[src/rtl/period_generator.sv]
// Programmable square-wave source. A job emits n_prd periods of prd ms each
// (or runs until stopped when n_prd=0), then pulses done_tick.
//
// state | meaning
// IDLE  | waiting for start, ready=1
// HIGH  | high phase of the current period, so=1
// LOW   | low phase of the current period, end-of-job decision at its end
// DONE  | one-cycle completion; err_tick also set if prd was rejected
module period_generator #(
  parameter int CLK_MS_COUNT = 50000,
  parameter int PW           = 10,
  parameter int NW           = 8
) (
  input  logic          clk,
  input  logic          reset,
  input  logic          start,
  input  logic [PW-1:0] prd,
  input  logic [NW-1:0] n_prd,
  input  logic          stop,
  output logic          ready,
  output logic          so,
  output logic          done_tick,
  output logic          err_tick
);

  typedef enum logic [1:0] {IDLE, HIGH, LOW, DONE} state_t;

  localparam logic [15:0] T_LAST = 16'(CLK_MS_COUNT - 1);

  state_t        state_q, state_d;
  logic [15:0]   t_q, t_d;
  logic [PW-1:0] m_q, m_d;
  logic [NW-1:0] c_q, c_d;
  logic [PW-1:0] p_lat_q, p_lat_d;
  logic [NW-1:0] n_lat_q, n_lat_d;
  logic          stop_pend_q, stop_pend_d;
  logic          err_q, err_d;

  logic [PW-1:0] h_len, l_len, phase_len;
  logic          ms_end, phase_end;

  always_comb begin
    state_d     = state_q;
    t_d         = t_q;
    m_d         = m_q;
    c_d         = c_q;
    p_lat_d     = p_lat_q;
    n_lat_d     = n_lat_q;
    stop_pend_d = stop_pend_q;
    err_d       = err_q;

    // Odd periods put the extra millisecond in the low phase.
    h_len     = p_lat_q >> 1;
    l_len     = p_lat_q - h_len;
    phase_len = (state_q == HIGH) ? h_len : l_len;
    ms_end    = (t_q == T_LAST);
    phase_end = ms_end && (m_q == phase_len - PW'(1));

    case (state_q)
      IDLE: begin
        err_d = 1'b0;
        if (start) begin
          p_lat_d     = prd;
          n_lat_d     = n_prd;
          c_d         = n_prd;
          t_d         = '0;
          m_d         = '0;
          stop_pend_d = 1'b0;
          if (prd < PW'(2)) begin
            state_d = DONE;
            err_d   = 1'b1;
          end else begin
            state_d = HIGH;
          end
        end
      end
      HIGH, LOW: begin
        if (stop) stop_pend_d = 1'b1;
        if (ms_end) begin
          t_d = '0;
          m_d = m_q + PW'(1);
        end else begin
          t_d = t_q + 16'd1;
        end
        if (phase_end) begin
          t_d = '0;
          m_d = '0;
          if (state_q == HIGH) begin
            state_d = LOW;
          end else if (stop_pend_q || stop ||
                       (n_lat_q != '0 && c_q == NW'(1))) begin
            state_d = DONE;
          end else begin
            if (n_lat_q != '0) c_d = c_q - NW'(1);
            state_d = HIGH;
          end
        end
      end
      DONE: begin
        state_d = IDLE;
        err_d   = 1'b0;
      end
      default: state_d = IDLE;
    endcase
  end

  always_ff @(posedge clk) begin
    if (!reset) begin
      state_q     <= IDLE;
      t_q         <= '0;
      m_q         <= '0;
      c_q         <= '0;
      p_lat_q     <= '0;
      n_lat_q     <= '0;
      stop_pend_q <= 1'b0;
      err_q       <= 1'b0;
    end else begin
      state_q     <= state_d;
      t_q         <= t_d;
      m_q         <= m_d;
      c_q         <= c_d;
      p_lat_q     <= p_lat_d;
      n_lat_q     <= n_lat_d;
      stop_pend_q <= stop_pend_d;
      err_q       <= err_d;
    end
  end

  assign so        = (state_q == HIGH);
  assign ready     = (state_q == IDLE);
  assign done_tick = (state_q == DONE);
  assign err_tick  = (state_q == DONE) && err_q;

endmodule

[config.mk]
export PLATFORM = asap7
export DESIGN_NAME = period_generator
export DESIGN_NICKNAME = d
export VERILOG_FILES = /design/src/rtl/period_generator.sv
export SDC_FILE = /design/constraint.sdc
export NUM_CORES = 1
export LEC_CHECK = 0
export ABC_AREA = 1
export ABC_CLOCK_PERIOD_IN_PS = 420
export BUFFER_PORTS_ARGS = -buffer_cell BUFx2_ASAP7_75t_R
export CAP_MARGIN = 20
export CORE_UTILIZATION = 60
export CORNER = BC
export CTS_BUF_LIST = BUFx8_ASAP7_75t_R
export DETAILED_ROUTE_END_ITERATION = 10
export GPL_TIMING_DRIVEN = 0
export PLACE_DENSITY = 0.85
export REMOVE_ABC_BUFFERS = 1
export SLEW_MARGIN = 20
export SYNTH_ARGS = -nofsm -noshare
export SYNTH_HDL_FRONTEND = slang
export SYNTH_SLANG_ARGS = --single-unit
[constraint.sdc]
# times in ps, capacitances in fF
create_clock -name clk -period 420 [get_ports clk]
set_clock_uncertainty 10 [all_clocks]
set_input_delay 84 -clock clk [delete_from_list [all_inputs] [get_ports clk]]
set_output_delay 84 -clock clk [all_outputs]
set_load 0.5 [all_outputs]
==> results of run 1 <==
## cell type report
class / instances / area, µm² / share of cell area [%]
clock inverter: 2 / 0.175 / 0.268
timing repair buffer: 25 / 1.82 / 2.79
inverter: 69 / 3.13 / 4.81
tap: 74 / 2.16 / 3.31
clock buffer: 6 / 1.05 / 1.61
multi-input combinational: 361 / 40.6 / 62.2
sequential: 56 / 16.3 / 25.0
## state kept, by name, summed over array words and instances, names as in the netlist
name	count
m_q	10
n_lat_q	8
t_q	16
state_q	2
err_q	1
stop_pend_q	1
c_q	8
p_lat_q	10
## synthesized netlist by cell type, drive strengths merged
cell type	instances
AND2	12
AND3	22
AND4	7
AND5	2
AO21	26
AO22	1
AO32	3
AOI21	31
AOI22	1
BUF	16
DFFHQN	56
INV	69
NAND2	53
NAND3	23
NOR2	68
NOR3	7
OA21	29
OA211	10
OAI21	37
OR2	1
OR3	1
OR4	5
OR5	3
XNOR2	3
XOR2	16
## cell usage in the layout, fill, tap and decap left out, types with 4 or more instances in the layout
cell      netlist  routed
AND2x2         10      10
AND3x1         22      22
AND4x1          7       7
AO21x1         26      25
AOI21x1        31      31
BUFx2          11      25
BUFx8           0       6
DFFHQNx1       56      56
INVx1          64      64
NAND2x1        48      48
NAND2x2         5       5
NAND3x1        21      21
NOR2x1         49      49
NOR2x2         19      19
NOR3x1          4       4
OA211x2        10      10
OA21x2         29      29
OAI21x1        37      37
OR4x1           5       5
XOR2x2         15      15
## timing repair
action                                 in CTS  in global routing
resized for setup                           0                  1
hold buffers                                0                  0
setup endpoints to repair                   0                  6
setup buffers                               0                  0
endpoints found under the hold margin       0                  0
## power by group through the flow
stage	Clock (µW)	Sequential, µW	Combinational, µW
2_1_floorplan	0	333	666
3_3_place_gp	0	338	722
3_5_place_dp	0	339	731
4_1_cts	140	332	734
5_1_grt	145	335	766
6_report	139	332	734
## worst max-delay path, stage by stage, from the launching register on
cell and delay [ps]:
DFFHQNx1 60, NOR2x1 26, NOR2x1 53, INVx1 62, NOR2x1 31, NOR2x1 44
NAND2x1 22, OR4x1 34, XOR2x2 24, NOR2x2 7
## final timing paths
check              from          to  cells past startpoint
min reg2reg  n_lat_q[7]  n_lat_q[7]                      1
max reg2reg  state_q[1]      m_q[5]                      9
min          n_lat_q[7]  n_lat_q[7]                      1
max          state_q[1]      m_q[5]                      9
## per-stage QoR
stage	power, µW	setup WS (ps)	utilization (%)	cells
floorplan	999	43.2	-	486
global route	1250	15.1	65.0	593
CTS	1210	13.9	65.0	593
detailed placement	1070	15.7	63.8	585
global placement	1060	19.5	63.8	585
finish	1200	29.7	65.0	593
## cells by family (layout without fill, tap and decap cells)
logic type      after synthesis  in the layout
compound gates              138            138
flops                        56             56
xor+xnor                     19             19
simple gates                204            204
buf+inv                      85            102
## metal layers
layer  up-vias  global-route usage (%)
M5           2                    2.46
M4          36                    1.54
M3         131                    19.1
M1        1693                       -
M7           -                       0
M6           0                       0
M2        2221                    18.4
==> flow_metrics.tcl, run 1 <==
set metrics [dict create \
    yosys.area_share.simple_pct 36.7 \
    finalWirelength_um 997 \
    min_period_ps 390 \
    wl_per_cell_um 1.68 \
    cts.sinks 56 \
    drv_cap 0 \
    worst_slew_pin_slew_ps 157 \
    combPwrFrac_pct 60.9 \
    fill_cells 520 \
    internal_power_uw 629 \
    finalHoldViolations 0 \
    ys_warn_count 1 \
    vias 4083 \
    antenna_cells 0 \
    avgSynthCellArea_um2 0.122 \
    place.gp.congestion 0.563 \
    grt_pass1_wl_um 1710 \
    p_switching_uw 576 \
    worst_ep_arrival_time_ps 409 \
    wl_m3_um 538 \
    ant_nets 0 \
    ys_ff_latch 56 \
    clockRootBuffer "BUFx8" \
    route.top_layer_used "M6" \
    max_freq_mhz 2560 \
    rows 37 \
    dp_hpwl_um 795 \
    cts_tree "done" \
    rsz0062_at_grt "no" \
    start_util_pct 61.2 \
    synth_comb_area_leader "simple AND/OR/NAND/NOR gates" \
    ctsLongestPathBuffers 2 \
    pwr-share-clk_pct 11.5 \
    drv_slew 0 \
    p_leak_uw 0.0396 \
    powerDensity_nw_per_um2 18500 \
    htree_levels 2 \
    ys_seq_area_share_pct 26.6 \
    synth_xor_area_share_pct 4.98 \
    syn-instance-count 502 \
    grt_usage_pct 8.62 \
    drive_above_1_share_pct 26.6 \
    hold_path_class "reg -> reg" \
    required_ps 439 \
    syn2layout_area_growth_pct 6.17 \
    die_y_um 12.1 \
    synth-adder-area-share_pct 0 \
    startpoint_type "flop" \
    synth_top_area_share_pct 26.6 \
    period_share_pct 92.9 \
    drt-initial-drc-count 43 \
    synth_compound_area_share_pct 24.3 \
    tns_ps 0 \
    dieWidth_um 12.1 \
    swShare_pct 47.8 \
    wl_m4_um 53 \
    status "complete, no violations" \
    vias_per_cell 6.89 \
    rrSetupSlack_ps 30 \
    crit_type "reg -> reg" \
    hold_ws_ps 26.6 \
    overflow 0 \
    final_area_um2 65.2 \
    clk_latency_ps 39 \
    io_buffers 25 \
    synth_cell_types 37 \
    die_area_um2 147 \
    setup_viol 0 \
    cts_buffers 5 \
    power_frac_seq_pct 27.5 \
    synth.area.top_cells "DFFHQNx1 27%, OAI21x1 7.0%, NOR2x1 7.0%" \
    synth_top_area_cell "DFFHQNx1" \
    synthesis.area_um2 61.4 \
    placedInstanceArea_um2 64.0 \
    grt_max_degree 27 \
    ios 26 \
    worst_setup_path_end_kind "flop" \
    wl_m2_um 373 \
    firstDrtPassIters 4 \
    path_max_fanout 17 \
    clkTransAtPathRegs_ps 16 \
    grt_pass1_vias 4023 \
    ir_drop_v 0.00682 \
    slew_headroom_pct 50.9 \
    design.core.area_um2 100 \
    drc 0 \
    layout.nets 540 \
]
(Power assumes the default switching activity.)
==> run 2: changes to the inputs <==
Settings changed: ABC_AREA 1 to 0.
==> run 2 against run 1 <==
  * First-iteration DRC count rose to 3.3 times the previous value
  * Sequential power shrank 32%
  * Flip-flop and latch count unchanged
  * Critical path depth decreased by 1
  * Critical path type unchanged
  * Largest cell class unchanged
  * Largest power group is now sequential cells
==> flow_metrics.tcl, run 2 <==
set metrics [dict create \
    status "complete, no violations" \
    io_buffers 25 \
    grt_usage_pct 8.71 \
    ys_warn_count 1 \
    finalHoldViolations 0 \
    wl_m4_um 68 \
    ys_seq_area_share_pct 31.1 \
    drive_above_1_share_pct 37.2 \
    grt_pass1_vias 3371 \
    ios 26 \
    grt_max_degree 45 \
    route.top_layer_used "M5" \
    wl_per_cell_um 1.80 \
    largest_reg_flops 16 \
    cpMaxStageDelayCell "DFFHQNx1" \
    synth_top_area_cell "DFFHQNx1" \
    worst_ep_arrival_time_ps 385 \
    htree_levels 2 \
    rsz0062_at_grt "no" \
    powerDensity_nw_per_um2 8620 \
    place.gp.congestion 0.515 \
    worst_setup_path_end_kind "flop" \
    drc 0 \
    required_ps 438 \
    clockRootBuffer "BUFx8" \
    cts-resized-gates 0 \
    ant_nets 0 \
    min_period_ps 368 \
    startpoint_type "flop" \
    final_cell_mix "56 x DFFHQNx1, 42 x NAND2x1, 29 x OA211x2" \
    synthesis.area_um2 52.5 \
    overflow 0 \
    rows 34 \
    max_stage_delay_ps 81 \
    period_share_pct 87.5 \
    yosysMostFrequentCell "DFFHQNx1" \
    grt_pass1_wl_um 1480 \
    drt-initial-drc-count 142 \
    dieWidth_um 11.4 \
    worst_slew_pin_slew_ps 192 \
    slew_headroom_pct 39.9 \
    drv_cap 0 \
    clkTransAtPathRegs_ps 18 \
    synth.area.top_cells "DFFHQNx1 31%, NAND2x1 7.0%, OA211x2 6.4%" \
    dp_hpwl_um 637 \
    syn-instance-count 410 \
    cts_buffers 5 \
    drv_slew 0 \
    layout.nets 440 \
    ys_ff_latch 56 \
    ys_top_cells_by_count "56 x DFFHQNx1, 42 x NAND2x1, 29 x OA211x2" \
    ctsLongestPathBuffers 2 \
    hold_path_class "reg -> reg" \
    synth_top_area_share_pct 31.1 \
    wl_m2_um 346 \
    wl_m3_um 445 \
    ir_drop_v 0.00286 \
    p_leak_uw 0.0356 \
    finalWirelength_um 878 \
    clk_latency_ps 40 \
    vias_per_cell 7.46 \
    path_max_fanout 18 \
    max_freq_mhz 2720 \
    finish.utilization_pct 65.3 \
    avgSynthCellArea_um2 0.128 \
    syn2layout_area_growth_pct 6.03 \
    final_common_cell "DFFHQNx1" \
    synthFlopType "DFFHQNx1" \
    tns_ps 0 \
    async_reset_ff_share_pct 0 \
    antenna_cells 0 \
    ctsHoldBuffers 0 \
    setup_viol 0 \
    vias 3632 \
    cts.sinks 56 \
    start_util_pct 61.6 \
    design.core.area_um2 85.3 \
    top_register "t_q" \
    synth_cell_types 38 \
    firstDrtPassIters 3 \
    crit_chain "AOI211x1 -> NAND2x2 -> AOI221x1 -> XNOR2x2 -> AND5x1 -> AND4x2 -> AOI21x1 -> OAI22x1" \
    crit_type "reg -> reg" \
    die_y_um 11.4 \
    die_area_um2 129 \
    top_regs "t_q: 16 flops, m_q: 10 flops, p_lat_q: 10 flops" \
    cts_setup_buffers 0 \
    cts_tree "done" \
]
-- run 2: changes by cell type in the layout (fill, tap and decap cells not counted), sizes merged, moves of 18 or more --
cell / before / now
AOI21: 31 / 7
NAND3: 23 / 3
INV: 71 / 27
OA211: 10 / 29
NOR2: 68 / 12
OAI21: 37 / 9
XNOR2: 3 / 21
-- run 2: layout make-up --
cell class	count	area, µm²
multi-input combinational	305	33.0
fill	441	29.6
sequential	56	16.3
tap	68	1.98
timing repair buffer	25	1.82
inverter	25	1.12
clock buffer	5	0.875
clock inverter	3	0.525
-- run 2: per-layer routing --
metal / vias up / track usage (%)
M1: 1473 / -
M3: 175 / 18.5
M6: 0 / 0
M7: - / 0
M2: 1965 / 19.5
M5: 0 / 1.75
M4: 19 / 2.30
-- run 2: worst paths after layout --
check              from  slack (ps)     end  depth (start not counted)
min reg2reg      t_q[2]          38  t_q[2]                          2
min              t_q[2]          38  t_q[2]                          2
max reg2reg  state_q[1]          52  c_q[4]                          8
max          state_q[1]          52  c_q[4]                          8
-- run 2: critical path: cells and delay by family (launching register included) --
| family | cells | cell delay [ps] |
|---|---|---|
| AOI/OAI and AO/OA | 4 | 133 |
| and+or+nand+nor | 3 | 99 |
| DFF | 1 | 81 |
| xor gates and xnor gates | 1 | 27 |
-- run 2: per-stage QoR --
step | power (µW) | setup slack (ps) | std cells | instance area (µm²) | hold WS, ps
after floorplan | 332 | 83.1 | 386 | 50.4 | 35.9
after global placement | 348 | 59.3 | 479 | 54.3 | 37.1
after detailed placement | 350 | 56.6 | 479 | 54.3 | 37.4
after CTS | 480 | 55.9 | 487 | 55.7 | 37.8
after global routing | 491 | 41.9 | 487 | 55.7 | 39.1
final | 480 | 52.3 | 487 | 55.7 | 38.3
-- run 2: cell families (layout without fill, tap and decap cells) --
family	after synthesis	in the layout	synth area share, %
and+or+nand+nor	181	181	32.6
DFF	56	56	31.1
xor gates and xnor gates	31	31	9.56
buffers and inverters	49	58	6.03
AOI/OAI and AO/OA	93	93	20.7
-- run 2: power by group --
group	switching, µW	internal [µW]
clock	75.6	60.5
sequential	12.9	212
combinational	54.5	64.7
==> run 3: changes to the inputs <==
Settings changed: CORE_MARGIN from default to 1.5, CORE_UTILIZATION 60 to 45, PLACE_DENSITY 0.85 to 0.68.
==> run 3 against run 2 <==
  * Clock power fell by 7%
  * Largest cell class unchanged
  * First-iteration DRC count fell by 23%
  * Cell area barely moved
  * Wire length rose by 3.5%
  * Clock-buffer cell count did not move
  * Core utilization fell by 16 points
  * Die area rose by 48%
  * Combinational power barely moved
==> flow_metrics.tcl, run 3 (synthesized netlist as in run 2, its figures left out) <==
set metrics [dict create \
    status "complete, no violations" \
    hold_path_class "reg -> reg" \
    fill_cells 595 \
    rsz0062_at_grt "no" \
    finalHoldViolations 0 \
    final_common_cell "DFFHQNx1" \
    ctsHoldBuffers 0 \
    cts_tree "done" \
    p_total_uw 471 \
    drive_above_1_share_pct 37.2 \
    cts-resized-gates 0 \
    crit_chain "AOI211x1 -> NAND2x2 -> AOI221x1 -> XNOR2x2 -> AND5x1 -> AND4x2 -> AOI21x1 -> OAI22x1" \
    crit_type "reg -> reg" \
    design.core.area_um2 113 \
    drv_slew 0 \
    startpoint_type "flop" \
    final_cell_mix "56 x DFFHQNx1, 42 x NAND2x1, 29 x OA211x2" \
    p_leak_uw 0.0355 \
    worst_ep_arrival_time_ps 384 \
    cpMaxStageDelayCell "DFFHQNx1" \
    grt_pass1_vias 3240 \
    cts.sinks 56 \
    top_regs "t_q: 16 flops, m_q: 10 flops, p_lat_q: 10 flops" \
    slew_headroom_pct 38.3 \
    dpl_worst_slack_ps 55.1 \
    syn2layout_area_growth_pct 6.00 \
    dieWidth_um 13.8 \
    grt_pass1_wl_um 1520 \
    grt_max_degree 45 \
    setup_viol 0 \
    top_register "t_q" \
    vias_per_cell 7.19 \
    min_period_ps 368 \
    die_area_um2 190 \
    drt-initial-drc-count 109 \
    max_stage_delay_ps 82 \
    required_ps 436 \
    cts_setup_buffers 0 \
    clkTransAtPathRegs_ps 16 \
    powerDensity_nw_per_um2 8470 \
    firstDrtPassIters 2 \
    tns_ps 0 \
    worst_slew_pin_slew_ps 197 \
    cp_top_family "compound AO/OA/AOI/OAI gates" \
    ctsLongestPathBuffers 2 \
    die_y_um 13.8 \
    clk_latency_ps 39 \
    ant_nets 0 \
    path_buf_inv 0 \
    dp_hpwl_um 681 \
    clockRootBuffer "BUFx8" \
    period_share_pct 87.7 \
    drv_cap 0 \
    worst_setup_path_end_kind "flop" \
    drc 0 \
    path_max_fanout 18 \
    io_buffers 25 \
    ios 26 \
    cts_buffers 5 \
    max_freq_mhz 2720 \
    multi_input_area_um2 33.0 \
    setup_ws_ps 51.8 \
    overflow 0 \
    ff_latch_area_um2 16.3 \
    layout.nets 440 \
    place.gp.congestion 0.542 \
    htree_levels 2 \
    ir_drop_v 0.00270 \
    hold_ws_ps 37.7 \
    antenna_cells 0 \
    start_util_pct 46.4 \
    largest_reg_flops 16 \
    finalWirelength_um 909 \
    wl_per_cell_um 1.83 \
    rows 39 \
    grt_usage_pct 5.84 \
    vias 3571 \
]
[run 3: cell count changes in the layout (fill, tap and decap cells not counted)]
cell / delta
INVx6: -1
CKINVDCx5p33: -1
INVx3: +1
INVx2: +1
[run 3: routing by layer]
layer | global-route usage, % | vias to the layer above | share of wire (%) | wire, µm
M7 | 0 | - | 0 | 0
M6 | 0 | 0 | 0 | 0
M5 | 1.43 | 0 | 1.9 | 17
M4 | 1.86 | 17 | 8.5 | 77
M3 | 11.2 | 152 | 47 | 430
M2 | 14.0 | 1928 | 42 | 383
M1 | - | 1474 | - | -
[run 3: area by class of cell]
cell class,count,share of cell area (%)
clock inverter,3,0.393
inverter,25,2.02
multi-input combinational,305,59.3
clock buffer,5,1.57
sequential,56,29.4
timing repair buffer,25,3.28
tap,78,4.09
[run 3: worst reg2reg max path, delay by kind of cell (launching register included)]
family | cells | stage delay, ps
AO/OA/AOI/OAI | 4 | 136
flip-flops | 1 | 82
XOR/XNOR | 1 | 27
AND/OR/NAND/NOR | 3 | 100
[run 3: path summary, 6_finish.rpt]
path / slack [ps] / start / cells after the start / end
setup reg to reg: 52 / state_q[1] / 8 / c_q[4]
hold / removal: 38 / t_q[2] / 2 / t_q[2]
setup / recovery: 52 / state_q[1] / 8 / c_q[4]
hold reg to reg: 38 / t_q[2] / 2 / t_q[2]
[run 3: power by group]
| group | internal [µW] | switching, µW |
|---|---|---|
| logic | 64.8 | 54.1 |
| registers | 212 | 12.8 |
| clock network | 57.8 | 69.6 |
| total | 335 | 136 |
[run 3: through the flow]
step,instances,area (µm²),utilization (%)
6_report,497,55.6,49.2
3_3_place_gp,489,54.5,48.2
4_1_cts,497,55.6,49.2
3_5_place_dp,489,54.5,48.2
2_1_floorplan,386,50.4,-
5_1_grt,497,55.6,49.2
